File: config.mk
export PLATFORM = ihp-sg13g2
export DESIGN_NAME = riscv_multicycle_ctrl
export DESIGN_NICKNAME = d
export VERILOG_FILES = /design/src/rtl/cu_pkg.sv /design/src/rtl/cu_decode.sv /design/src/rtl/riscv_multicycle_ctrl.sv
export SDC_FILE = /design/constraint.sdc
export NUM_CORES = 1
export LEC_CHECK = 0
export BUFFER_PORTS_ARGS = -buffer_cell sg13g2_buf_2
export CAP_MARGIN = 40
export CORE_AREA = 18 18 81 84
export DETAILED_ROUTE_END_ITERATION = 7
export DIE_AREA = 0 0 99 102
export PLACE_DENSITY = 0.66
export SYNTH_ARGS = -nofsm -noshare
export SYNTH_HDL_FRONTEND = slang
export SYNTH_SLANG_ARGS = --single-unit
File: constraint.sdc
create_clock -name clock -period 1.69 [get_ports clock]
set_clock_uncertainty 0.15 [all_clocks]
set_input_delay 0.169 -clock clock [delete_from_list [all_inputs] [get_ports clock]]
set_output_delay 0.169 -clock clock [all_outputs]
set_load 0.03 [all_outputs]
File: src/rtl/cu_pkg.sv
// Shared encodings for the multicycle RV64 control unit:
// state codes, opcode/funct fields, ALU ops and datapath mux selects.
package cu_pkg;

    typedef enum logic [5:0] {
        S_RESET      = 6'd0,
        S_FETCH      = 6'd1,
        S_FETCH_WAIT = 6'd2,
        S_IR_LOAD    = 6'd3,
        S_DECODE     = 6'd4,
        S_R_EXEC     = 6'd5,
        S_ALU_WB     = 6'd6,
        S_ADDI_EXEC  = 6'd7,
        S_MEM_ADDR   = 6'd8,
        S_LD_READ    = 6'd9,
        S_LD_MDR     = 6'd10,
        S_LD_WB      = 6'd11,
        S_SD_WRITE   = 6'd12,
        S_BRANCH     = 6'd13,
        S_PC_INC     = 6'd14,
        S_LUI_WB     = 6'd15
    } state_t;

    localparam logic [6:0] OP_RTYPE  = 7'b0110011;
    localparam logic [6:0] OP_IMM    = 7'b0010011;
    localparam logic [6:0] OP_LOAD   = 7'b0000011;
    localparam logic [6:0] OP_STORE  = 7'b0100011;
    localparam logic [6:0] OP_BRANCH = 7'b1100011;
    localparam logic [6:0] OP_LUI    = 7'b0110111;

    localparam logic [2:0] F3_ADD = 3'b000;
    localparam logic [2:0] F3_DW  = 3'b011;
    localparam logic [2:0] F3_BEQ = 3'b000;
    localparam logic [2:0] F3_BNE = 3'b001;
    localparam logic [2:0] F3_AND = 3'b111;
    localparam logic [2:0] F3_XOR = 3'b100;
    localparam logic [6:0] F7_ADD = 7'b0000000;
    localparam logic [6:0] F7_SUB = 7'b0100000;

    localparam logic [2:0] ALU_PASSA = 3'b000;
    localparam logic [2:0] ALU_ADD   = 3'b001;
    localparam logic [2:0] ALU_SUB   = 3'b010;
    localparam logic [2:0] ALU_AND   = 3'b011;
    localparam logic [2:0] ALU_XOR   = 3'b110;

    localparam logic [3:0] IORD_PC       = 4'd0;
    localparam logic [3:0] IORD_ALUOUT   = 4'd1;
    localparam logic [3:0] MTR_ALUOUT    = 4'd0;
    localparam logic [3:0] MTR_MDR       = 4'd1;
    localparam logic [3:0] MTR_IMM       = 4'd2;
    localparam logic [3:0] SRCA_PC       = 4'd0;
    localparam logic [3:0] SRCA_A        = 4'd1;
    localparam logic [3:0] SRCB_B        = 4'd0;
    localparam logic [3:0] SRCB_FOUR     = 4'd1;
    localparam logic [3:0] SRCB_IMM      = 4'd2;
    localparam logic [3:0] SRCB_ZEXT     = 4'd3;
    localparam logic [3:0] PCSRC_ALU     = 4'd0;
    localparam logic [3:0] PCSRC_ALUOUT  = 4'd1;
    localparam logic [3:0] PCSRC_IMM     = 4'd2;

endpackage

File: src/rtl/cu_decode.sv
// Combinational IR decode: dispatch state out of DECODE and the R-type ALU op.
// Zero latency; CU_BNE_EN adds bne to the branch dispatch.
module cu_decode
    import cu_pkg::*;
(
    input  logic [6:0] opcode,
    input  logic [2:0] funct3,
    input  logic [6:0] funct7,
    output logic [5:0] dispatch,
    output logic [2:0] r_alu_op
);

    logic r_valid;

    always_comb begin
        r_alu_op = ALU_ADD;
        r_valid  = 1'b1;
        if (funct3 == F3_ADD && funct7 == F7_ADD) begin
            r_alu_op = ALU_ADD;
        end else if (funct3 == F3_ADD && funct7 == F7_SUB) begin
            r_alu_op = ALU_SUB;
        end else if (funct3 == F3_AND) begin
            r_alu_op = ALU_AND;
        end else if (funct3 == F3_XOR) begin
            r_alu_op = ALU_XOR;
        end else begin
            r_valid = 1'b0;
        end
    end

    // Anything not recognised retires as a NOP through PC_INC.
    always_comb begin
        dispatch = S_PC_INC;
        case (opcode)
            OP_RTYPE:           if (r_valid) dispatch = S_R_EXEC;
            OP_IMM:             if (funct3 == F3_ADD) dispatch = S_ADDI_EXEC;
            OP_LOAD, OP_STORE:  if (funct3 == F3_DW) dispatch = S_MEM_ADDR;
            OP_BRANCH: begin
`ifdef CU_BNE_EN
                if (funct3 == F3_BEQ || funct3 == F3_BNE) dispatch = S_BRANCH;
`else
                if (funct3 == F3_BEQ) dispatch = S_BRANCH;
`endif
            end
            OP_LUI:             dispatch = S_LUI_WB;
            default:            dispatch = S_PC_INC;
        endcase
    end

endmodule

File: src/rtl/riscv_multicycle_ctrl.sv
// Multicycle RV64-subset control FSM: Moore outputs per state, PCWrite Mealy on Zero in BRANCH.
// One state per cycle; CU_BNE_EN enables bne (taken when Zero=0).
module riscv_multicycle_ctrl
    import cu_pkg::*;
(
    input  logic       clock,
    input  logic       reset,
    input  logic [6:0] opcode,
    input  logic [2:0] funct3,
    input  logic [6:0] funct7,
    input  logic       Zero,
    output logic       PCWrite,
    output logic       IRWrite,
    output logic       RegWrite,
    output logic       AWrite,
    output logic       BWrite,
    output logic       AluOutWrite,
    output logic       MDRWrite,
    output logic       MemRead,
    output logic       DMemReadWrite,
    output logic [3:0] IorD,
    output logic [3:0] MemtoReg,
    output logic [3:0] AluSrcA,
    output logic [3:0] AluSrcB,
    output logic [3:0] PCSource,
    output logic [2:0] ALUOpOut,
    output logic [5:0] State_out
);

    state_t     state, state_next;
    logic [5:0] dispatch;
    logic [2:0] r_alu_op;
    logic       br_taken;

    cu_decode u_decode (
        .opcode   (opcode),
        .funct3   (funct3),
        .funct7   (funct7),
        .dispatch (dispatch),
        .r_alu_op (r_alu_op)
    );

`ifdef CU_BNE_EN
    assign br_taken = (funct3 == F3_BNE) ? ~Zero : Zero;
`else
    assign br_taken = Zero;
`endif

    always_ff @(posedge clock or negedge reset) begin
        if (!reset) state <= S_RESET;
        else        state <= state_next;
    end

    assign State_out = state;
    assign MemRead   = 1'b0;

    always_comb begin
        state_next    = S_RESET;
        PCWrite       = 1'b0;
        IRWrite       = 1'b0;
        RegWrite      = 1'b0;
        AWrite        = 1'b0;
        BWrite        = 1'b0;
        AluOutWrite   = 1'b0;
        MDRWrite      = 1'b0;
        DMemReadWrite = 1'b0;
        IorD          = IORD_PC;
        MemtoReg      = MTR_ALUOUT;
        AluSrcA       = SRCA_PC;
        AluSrcB       = SRCB_B;
        PCSource      = PCSRC_ALU;
        ALUOpOut      = ALU_PASSA;
        case (state)
            S_RESET:      state_next = S_FETCH;
            S_FETCH:      state_next = S_FETCH_WAIT;
            S_FETCH_WAIT: state_next = S_IR_LOAD;
            S_IR_LOAD: begin
                IRWrite    = 1'b1;
                state_next = S_DECODE;
            end
            S_DECODE: begin
                AWrite      = 1'b1;
                BWrite      = 1'b1;
                AluSrcB     = SRCB_IMM;
                ALUOpOut    = ALU_ADD;
                AluOutWrite = 1'b1;
                state_next  = state_t'(dispatch);
            end
            S_R_EXEC: begin
                AluSrcA     = SRCA_A;
                ALUOpOut    = r_alu_op;
                AluOutWrite = 1'b1;
                state_next  = S_ALU_WB;
            end
            S_ADDI_EXEC: begin
                AluSrcA     = SRCA_A;
                AluSrcB     = SRCB_IMM;
                ALUOpOut    = ALU_ADD;
                AluOutWrite = 1'b1;
                state_next  = S_ALU_WB;
            end
            S_MEM_ADDR: begin
                AluSrcA     = SRCA_A;
                AluSrcB     = SRCB_IMM;
                ALUOpOut    = ALU_ADD;
                AluOutWrite = 1'b1;
                state_next  = (opcode == OP_STORE) ? S_SD_WRITE : S_LD_READ;
            end
            S_LD_READ:    state_next = S_LD_MDR;
            S_LD_MDR: begin
                MDRWrite   = 1'b1;
                state_next = S_LD_WB;
            end
            S_BRANCH: begin
                AluSrcA  = SRCA_A;
                ALUOpOut = ALU_SUB;
                if (br_taken) begin
                    PCWrite    = 1'b1;
                    PCSource   = PCSRC_ALUOUT;
                    state_next = S_FETCH;
                end else begin
                    state_next = S_PC_INC;
                end
            end
            // Retiring states: each bumps PC by 4 on the way back to FETCH.
            S_ALU_WB, S_LD_WB, S_SD_WRITE, S_PC_INC, S_LUI_WB: begin
                AluSrcB    = SRCB_FOUR;
                ALUOpOut   = ALU_ADD;
                PCWrite    = 1'b1;
                state_next = S_FETCH;
                if (state == S_ALU_WB) RegWrite = 1'b1;
                if (state == S_LD_WB) begin
                    RegWrite = 1'b1;
                    MemtoReg = MTR_MDR;
                end
                if (state == S_SD_WRITE) DMemReadWrite = 1'b1;
                if (state == S_LUI_WB) begin
                    RegWrite = 1'b1;
                    MemtoReg = MTR_IMM;
                end
            end
            default:      state_next = S_RESET;
        endcase
    end

endmodule

==> reports/qor.yml, run 1 <==
die_x_um: 99
clkSinkCount: 4
grt_pass1_vias: 907
vias: 896
hold_ws_ns: 0.07418
hold_viol: 0
power_frac_comb: 0.704
grt-ovfl-total: 0
cts_resized: 0
fin_crit_ns: 1.414
grt_use_total: 0.05163
cp-start-kind: "flip-flop"
metal2_length_mm: 1.915
synth_seq_cells: 4
worstSetupPathType: "flip-flop to output pin"
hpwl_mm: 3.267
cts.clk_slew.worst_paths_ns: 0.03
worstSkewPairLatency_ns: 0.14
topRoutingLayerUsed: "Metal4"
clkPwrFrac: 0.064
worst_pin_slew_ns: 0.2285
largest_reg_flops: 4
ys.warnings.count: 1
maxClockFrequency_ghz: 0.7070
ys.flop_type: "dfrbpq_1"
place_ws_ns: 0.4444
syn_inst: 120
ant_nets: 0
fill_cells: 268
die_y_um: 102
synth_area_leaders: "dfrbpq_1 15%, buf_1 11%, o21ai_1 9.3%, nor2_1 6.8%, nand2b_1 6.4%"
required_ns: 1.37
io_buffers: 40
fin_nets: 186
n_antenna_cell: 0
start_util: 0.3172
syn-mean-instance-area_um2: 10.60
cts.path.max_buffers: 2
coreArea_um2: 4010
syn-cell-area_um2: 1272
gp_congestion: 0.5789
outcome: "finished clean"
postCtsSetupRepairBufs: 0
yosysTopAreaCellShare: 0.1541
grt_pass1_wl_mm: 5.788
drv_fanout: 0
timing.final.crit_share: 0.8369
wl_per_cell_um: 22.93
wl_metal4_um: 80
slew_headroom: 0.9089
taps: 0
antenna_found_initial: 0
worstHoldPathType: "input port to async pin"
routed_wl_mm: 3.761
rsz0062_at_grt: "no"
cts_hold_buf: 0
synth_top_area_cell: "dfrbpq_1"
rows: 17
drive_gt1_frac: 0.3171
power.density_nw_per_um2: 573.1
vias_per_cell: 5.463
final.setup.tns_ns: 0
p_leak_nw: 153.7
dieArea_um2: 10100
maxCapViolations: 0
p_sw_mw: 0.5027
grt_max_degree: 9
htree_levels: 1
critPathCaptureType: "output pin"
pwr-share-seq: 0.232
drtIter0Drc: 65
internal-power_mw: 0.4433
setup_violations: 0
maxSlewViolCount: 0
switching_share: 0.5313
vdd_drop_max_uv: 4363
critPathMaxFanout: 7
ios: 58
arrival_ns: 1.10
cts_root_buf: "buf_2"
dr.pass1.iters: 4
cts_tree: "built"
synth-seq-area-share: 0.1541
setup_ws_ns: 0.2756
wl_metal3_mm: 1.765
ys_types: 30
numCtsBuffers: 3
drc: 0
area_growth_pct: 29.81
cells in the final DEF (no fill, tap or decap), drive strengths merged:
master  netlist  layout
buf          21      49
tielo         1      17
o21ai        13      13
nor2         13      13
nand2        13      13
nand2b        9       9
nand4         6       6
inv           6       6
nand3         5       5
dfrbpq        4       4
nor3          4       4
nor2b         3       3
a22oi         3       3
a21oi         3       3
nor4          2       2
and3          2       2
or2           2       2
a21o          2       2
and4          2       2
and2          2       2
xnor2         1       1
a221oi        1       1
nand3b        1       1
or3           1       1
cell usage after synthesis (all sizes together) (2+ instances only):
cell type / count
a21o: 2
nor4: 2
inv: 6
nand2b: 9
nand2: 13
dfrbpq: 4
nor3: 4
nand3: 5
and3: 2
and4: 2
nand4: 6
nor2b: 3
and2: 2
or2: 2
nor2: 13
a22oi: 3
o21ai: 13
a21oi: 3
buf: 21
path summary, 6_finish.rpt:
kind	startpoint	end	slack, ns	cells past startpoint
min in group clock	opcode[4]	State_out[1]$_DFF_PN0_	0.17	3
max in group asynchronous	reset	State_out[3]$_DFF_PN0_	1.30	1
min reg2reg	State_out[3]$_DFF_PN0_	State_out[3]$_DFF_PN0_	0.29	2
max reg2reg	State_out[0]$_DFF_PN0_	State_out[1]$_DFF_PN0_	0.47	5
max	State_out[0]$_DFF_PN0_	PCWrite	0.28	7
min	reset	State_out[1]$_DFF_PN0_	0.07	1
kinds of logic after synthesis:
kind of cell / Yosys count / share of synthesized area
other: 1 / 0.005707
AND/OR/NAND/NOR: 65 / 0.4951
XOR/XNOR: 1 / 0.01141
buffers and inverters: 27 / 0.1626
flip-flops: 4 / 0.1541
AO/OA/AOI/OAI: 22 / 0.1711
layout make-up:
type	count	area, um2	area share
inverters	6	36.29	0.02198
flip-flops and latches	4	196.0	0.1187
multi-input cells	88	861.8	0.5220
clock buffers	3	27.22	0.01648
repair buffers	46	406.4	0.2462
tie cells	17	123.4	0.07473
power groups by stage:
stage / registers (mW) / logic [mW] / clock network (mW)
6_report: 0.219 / 0.666 / 0.0608
2_1_floorplan: 0.263 / 0.417 / 0
3_3_place_gp: 0.220 / 0.652 / 0
3_5_place_dp: 0.221 / 0.661 / 0
5_1_grt: 0.223 / 0.728 / 0.0686
4_1_cts: 0.220 / 0.665 / 0.0616
critical path, cell delays in order, from the launching register on:
cell and delay (ns):
dfrbpq_1 0.21, buf_1 0.15, buf_1 0.18, nor2_1 0.06, o21ai_1 0.04, o21ai_1 0.09
or2_1 0.12, buf_2 0.11
stage by stage:
step	std cells	power (mW)	area, um2	utilization
5_1_grt	164	1.019	1651	0.4118
4_1_cts	164	0.9461	1651	0.4118
3_3_place_gp	161	0.8714	1624	0.4050
6_report	164	0.9462	1651	0.4118
3_5_place_dp	161	0.8818	1624	0.4050
2_1_floorplan	136	0.6806	1388	-
layer usage:
metal	vias up	track usage
Metal1	468	-
Metal2	407	0.1302
Metal3	21	0.08101
Metal4	0	0
Metal5	-	0
Power figures use the tool's default switching activity.
==> inputs of run 2 (changes only) <==
--- a/config.mk
+++ b/config.mk
@@ -5,12 +5,13 @@
 export SDC_FILE = /design/constraint.sdc
 export NUM_CORES = 1
 export LEC_CHECK = 0
+export ABC_AREA = 1
 export BUFFER_PORTS_ARGS = -buffer_cell sg13g2_buf_2
 export CAP_MARGIN = 40
 export CORE_AREA = 18 18 81 84
 export DETAILED_ROUTE_END_ITERATION = 7
 export DIE_AREA = 0 0 99 102
-export PLACE_DENSITY = 0.66
+export PLACE_DENSITY = 0.65
 export SYNTH_ARGS = -nofsm -noshare
 export SYNTH_HDL_FRONTEND = slang
 export SYNTH_SLANG_ARGS = --single-unit
==> constraint.sdc (replaced) <==
create_clock -name clock -period 1.4 [get_ports clock]
set_clock_uncertainty 0.15 [all_clocks]
set_input_delay 0.14 -clock clock [delete_from_list [all_inputs] [get_ports clock]]
set_output_delay 0.14 -clock clock [all_outputs]
set_load 0.03 [all_outputs]
==> run 2 against run 1 <==
Register-to-register slack worse by 0.22 ns. Synthesized cell count grew 9.2%. First-iteration DRC count fell by 34%. Sequential power rose by 34%. Sequential share of layout area is 0.32 points higher. Non-clock buffer count fell by 6. Routed wire length is 6.7% lower. Global-route usage fell by 0.37 points. Combinational power increased by 16%. Final area shrank 2.6%.
==> reports/qor.yml, run 2 <==
outcome: "finished clean"
cp-start-kind: "flip-flop"
ios: 58  # unchanged
cts_root_buf: "buf_2"
slowest_delay_ns: 0.23  # +0.02 ns
vias_per_cell: 4.802  # -12%
crit_path_start: "State_out[3]$_DFF_PN0_"
drive_gt1_frac: 0.3314  # +0.01432
worst_pin_slew_ns: 0.1646  # -0.06389 ns
cts_resized: 0  # unchanged
clkSinkCount: 4  # unchanged
hold_viol: 0  # unchanged
critPathCaptureType: "output pin"
setup_violations: 0  # unchanged
rows: 17  # unchanged
crit_slowest_cell: "dfrbpq_1"
vdd_drop_max_uv: 5803  # +33%
grt_pass1_wl_mm: 5.392  # -6.8%
grt_use_total: 0.04798  # -0.003650
postCtsSetupRepairBufs: 0  # unchanged
final.setup.tns_ns: 0  # unchanged
vias: 826  # -7.8%
taps: 0  # unchanged
required_ns: 1.11  # -0.26 ns
numCtsBuffers: 3  # unchanged
syn_inst: 131  # +9.2%
routed_wl_mm: 3.508  # -6.7%
ys_types: 23  # -23%
n_antenna_cell: 0  # unchanged
maxCapViolations: 0  # unchanged
rsz0062_at_grt: "no"
start_util: 0.3045  # -0.01267
dieArea_um2: 10100  # unchanged
grt_pass1_vias: 876  # -3.4%
drc: 0  # unchanged
maxClockFrequency_ghz: 0.7774
r2r_start: "State_out[0]$_DFF_PN0_"
stdcell_area_um2: 1608  # -2.6%
timing.final.crit_share: 0.9188
globalRoutemetal4Util: 0  # unchanged
drv_fanout: 0  # unchanged
die_y_um: 102  # unchanged
synth_area_leaders: "dfrbpq_1 16%, nand2_1 11%, nor2_1 11%, buf_1 11%, nand3_1 7.4%"
largest_reg_flops: 4  # unchanged
ys.warnings.count: 1  # unchanged
htree_levels: 1  # unchanged
busiest_layer: "Metal2"
placed_area_um2: 1577  # -2.9%
arrival_ns: 1.00  # -0.10 ns
worstSetupPathType: "flip-flop to output pin"
slew_headroom: 0.9343  # +0.02548
area_growth_pct: 31.65
postLayoutCoreUtil: 0.4009  # -0.01086
yosysTopAreaCellShare: 0.1605  # +0.006401
dr.pass1.iters: 4  # unchanged
antenna_found_initial: 0  # unchanged
netlist_top_cells_count: "19 x nand2_1, 19 x nor2_1, 18 x buf_1"
ant_nets: 0  # unchanged
fin_crit_ns: 1.286
gp_congestion: 0.5462  # -5.6%
synth_top_area_cell: "dfrbpq_1"
worstHoldPathType: "input port to async pin"
path_cells: "inv_1 > nor2_1 > nand2_1 > o21ai_1 > buf_2"
fin_nets: 194  # +4.3%
worstSkewPairLatency_ns: 0.14  # about the same
layout_commonest_cell: "buf_2"
grt_max_degree: 8  # -1
use_metal2: 0.1189  # -0.01128
synth-seq-area-share: 0.1605  # +0.006401
cts.path.max_buffers: 2  # unchanged
critPathMaxFanout: 5  # -2
cts_hold_buf: 0  # unchanged
power.density_nw_per_um2: 706.5  # +23%
hpwl_mm: 3.124  # -4.4%
cts.clk_slew.worst_paths_ns: 0.03  # about the same
use_metal3: 0.07692  # -0.004088
cts_tree: "built"
wl_per_cell_um: 20.40  # -11%
final_cell_mix: "43 x buf_2, 19 x nand2_1, 18 x nor2_1"
coreArea_um2: 4010  # unchanged
hold_ws_ns: 0.04924  # -0.02493 ns
synth_seq_cells: 4  # unchanged
p_leak_nw: 150.5  # -2.1%
ys.flop_type: "dfrbpq_1"
drtIter0Drc: 43  # -34%
total_power_mw: 1.136  # +20%
syn-cell-area_um2: 1221  # -4.0%
grt-ovfl-total: 0  # unchanged
io_buffers: 40  # unchanged
die_x_um: 99  # unchanged
syn-mean-instance-area_um2: 9.321  # -12%
maxSlewViolCount: 0  # unchanged
run 2: changes by cell type after synthesis, moves of 5 or more:
cell / change
inv_1: +12
nand2_1: +8
o21ai_1: -8
nand2b_1: -7
nor2_1: +7
nor3_1: +6
nand3_1: +5
run 2: final timing paths:
kind                            cells past startpoint                     end  slack, ns
worst max register to register                      9  State_out[2]$_DFF_PN0_       0.25
min in group clock                                  4  State_out[3]$_DFF_PN0_       0.10
max in group asynchronous                           1  State_out[0]$_DFF_PN0_       1.03
worst min-delay path                                1  State_out[2]$_DFF_PN0_       0.05
worst min register to register                      2  State_out[2]$_DFF_PN0_       0.30
worst max-delay path                                5             AluOutWrite       0.11
run 2: area by class of cell:
type                       instances  area (um2)
clock buffer                       3       27.22
fill                             302        2402
inverter                          21       130.6
multi-input combinational         87       767.5
sequential                         4       196.0
tie                               17       123.4
timing repair buffer              40       362.9
run 2: where the power goes:
| group | internal (mW) | total [mW] | switching (mW) |
|---|---|---|---|
| Sequential | 0.240 | 0.294 | 0.0536 |
| Combinational | 0.252 | 0.770 | 0.517 |
| Clock | 0.0418 | 0.0723 | 0.0304 |
| Total | 0.534 | 1.14 | 0.601 |
run 2: kinds of logic (layout without fill, tap and decap cells):
logic type,Yosys count,after routing,synth area share
AO/OA/AOI/OAI,11,11,0.08318
buffers and inverters,39,64,0.2140
flip-flops,4,4,0.1605
other,1,17,0.005944
AND/OR/NAND/NOR,76,76,0.5364
run 2: routing by layer:
metal | up-vias | share of wire | wire, um
Metal4 | 0 | 0.0048 | 17
Metal3 | 6 | 0.46 | 1610
Metal5 | - | 0 | 0
Metal2 | 357 | 0.54 | 1880
Metal1 | 463 | - | -
run 2: stage by stage:
stage,worst slack (ns),std cells
global placement,0.2581,169
CTS,0.07774,172
global route,0.009495,172
finish,0.1137,172
detailed placement,0.2368,169
floorplan,0.06069,147
run 2: worst max-delay path: cells and delay by family, from the launching register on:
kind | cells | cell delay [ns]
buf+inv | 2 | 0.26
simple gates | 2 | 0.30
flops | 1 | 0.23
compound gates | 1 | 0.08
==> inputs of run 3 (changes only) <==
--- a/config.mk
+++ b/config.mk
@@ -12,6 +12,7 @@
 export DETAILED_ROUTE_END_ITERATION = 7
 export DIE_AREA = 0 0 99 102
 export PLACE_DENSITY = 0.65
+export REMOVE_ABC_BUFFERS = 1
 export SYNTH_ARGS = -nofsm -noshare
 export SYNTH_HDL_FRONTEND = slang
 export SYNTH_SLANG_ARGS = --single-unit
==> run 3 against run 2 <==
Register-to-register slack gained 0.03 ns. Cell count is the same. Critical path depth grew 2. Worst hold slack gained 0.0084 ns. Utilization shrank 0.14 points. Sequential cell count is the same. Critical path type unchanged. Largest cell class unchanged.
==> reports/qor.yml, run 3 (synthesized netlist as in run 2, its figures left out) <==
hpwl_mm: 3.261  # +4.4%
critPathMaxFanout: 6  # +1
worstSkewPairLatency_ns: 0.14  # about the same
cts_hold_buf: 0  # unchanged
cts.clk_slew.worst_paths_ns: 0.04  # about the same
rsz0062_at_grt: "no"
postCtsSetupRepairBufs: 0  # unchanged
vias_per_cell: 4.744  # -1.2%
fin_cells: 172  # unchanged
die_x_um: 99  # unchanged
total_power_mw: 1.137  # +0.14%
drive_gt1_frac: 0.3314  # unchanged
maxSlewViolCount: 0  # unchanged
slew_headroom: 0.9310  # -0.003294
p_leak_nw: 153.2  # +1.8%
dpl.cell_count: 169  # unchanged
layout_commonest_cell: "buf_2"
setup_violations: 0  # unchanged
placed_area_um2: 1569  # -0.46%
final_cell_mix: "43 x buf_2, 19 x nand2_1, 18 x nor2_1"
ios: 58  # unchanged
outcome: "finished clean"
fin_nets: 194  # unchanged
grt_max_degree: 8  # unchanged
timing.final.crit_share: 0.9208  # +0.002058
grt_pass1_wl_mm: 5.716  # +6.0%
stdcell_area_um2: 1602  # -0.34%
vias: 816  # -1.2%
start_util: 0.3045  # unchanged
drc: 0  # unchanged
required_ns: 1.11  # about the same
drv_fanout: 0  # unchanged
rows: 17  # unchanged
worstHoldPathType: "input port to async pin"
grt_use_total: 0.05069  # +0.002712
arrival_ns: 1.00  # about the same
maxClockFrequency_ghz: 0.7757  # -0.22%
area_growth_pct: 31.20
grt_pass1_vias: 880  # +0.46%
numCtsBuffers: 3  # unchanged
coreArea_um2: 4010  # unchanged
postLayoutCoreUtil: 0.3995  # -0.001357
antenna_found_initial: 0  # unchanged
htree_levels: 1  # unchanged
io_buffers: 40  # unchanged
cp-start-kind: "flip-flop"
taps: 0  # unchanged
cts_resized: 0  # unchanged
power.density_nw_per_um2: 709.9  # +0.48%
largest_reg_flops: 4  # unchanged
cts.path.max_buffers: 2  # unchanged
wl_per_cell_um: 21.12  # +3.5%
gp_congestion: 0.5458  # about the same
cts_tree: "built"
drtIter0Drc: 89  # +110%
routed_wl_mm: 3.632  # +3.5%
grt-ovfl-total: 0  # unchanged
maxCapViolations: 0  # unchanged
worstSetupPathType: "flip-flop to output pin"
cts_root_buf: "buf_2"
final.setup.tns_ns: 0  # unchanged
ant_nets: 0  # unchanged
worst_pin_slew_ns: 0.1729  # +0.008261 ns
clkSinkCount: 4  # unchanged
dieArea_um2: 10100  # unchanged
n_antenna_cell: 0  # unchanged
critPathCaptureType: "output pin"
dr.pass1.iters: 4  # unchanged
fin_crit_ns: 1.289  # +0.002881 ns
die_y_um: 102  # unchanged
vdd_drop_max_uv: 3663  # -37%
hold_viol: 0  # unchanged
## run 3: worst paths after layout
check,startpoint,endpoint,slack (ns),depth (start not counted)
worst max-delay path,State_out[2]$_DFF_PN0_,ALUOpOut[1],0.11,7
max in group asynchronous,reset,State_out[2]$_DFF_PN0_,1.01,1
min in group clock,Zero,State_out[3]$_DFF_PN0_,0.11,4
worst max register to register,State_out[0]$_DFF_PN0_,State_out[2]$_DFF_PN0_,0.28,9
worst min register to register,State_out[0]$_DFF_PN0_,State_out[0]$_DFF_PN0_,0.29,3
worst min-delay path,reset,State_out[0]$_DFF_PN0_,0.06,1
## run 3: routing by layer
layer	wire length [um]	vias up	global-route usage
Metal5	0	-	0
Metal3	1618	6	0.07915
Metal1	-	463	-
Metal4	28	0	0.001410
Metal2	1986	347	0.1269
## run 3: layout make-up
cell class                      count  area, um2
Fill cell                         288       2408
Multi-Input combinational cell     87      760.2
Timing Repair Buffer               40      362.9
Sequential cell                     4      197.8
Inverter                           21      130.6
Tie cell                           17      123.4
Clock buffer                        3      27.22
## run 3: metrics by stage
step	worst slack (ns)	hold slack (ns)
after detailed placement	0.2061	0.2019
after global routing	0.005366	0.04745
after CTS	0.04929	0.05435
after global placement	0.1974	0.1981
final	0.1108	0.05766
after floorplan	-0.05426	0.08701
## run 3: where the power goes
group          switching, mW  internal [mW]  total, mW
Clock                 0.0325         0.0419     0.0745
Combinational          0.516          0.252      0.768
Sequential            0.0520          0.243      0.295
Total                  0.600          0.537       1.14
## run 3: worst max-delay path, cell delays in order (launching register included)
cell,delay (ns)
dfrbpq_1,0.24
inv_2,0.07
nor2_2,0.10
inv_4,0.05
nor2_1,0.07
inv_1,0.07
o21ai_1,0.13
buf_2,0.15
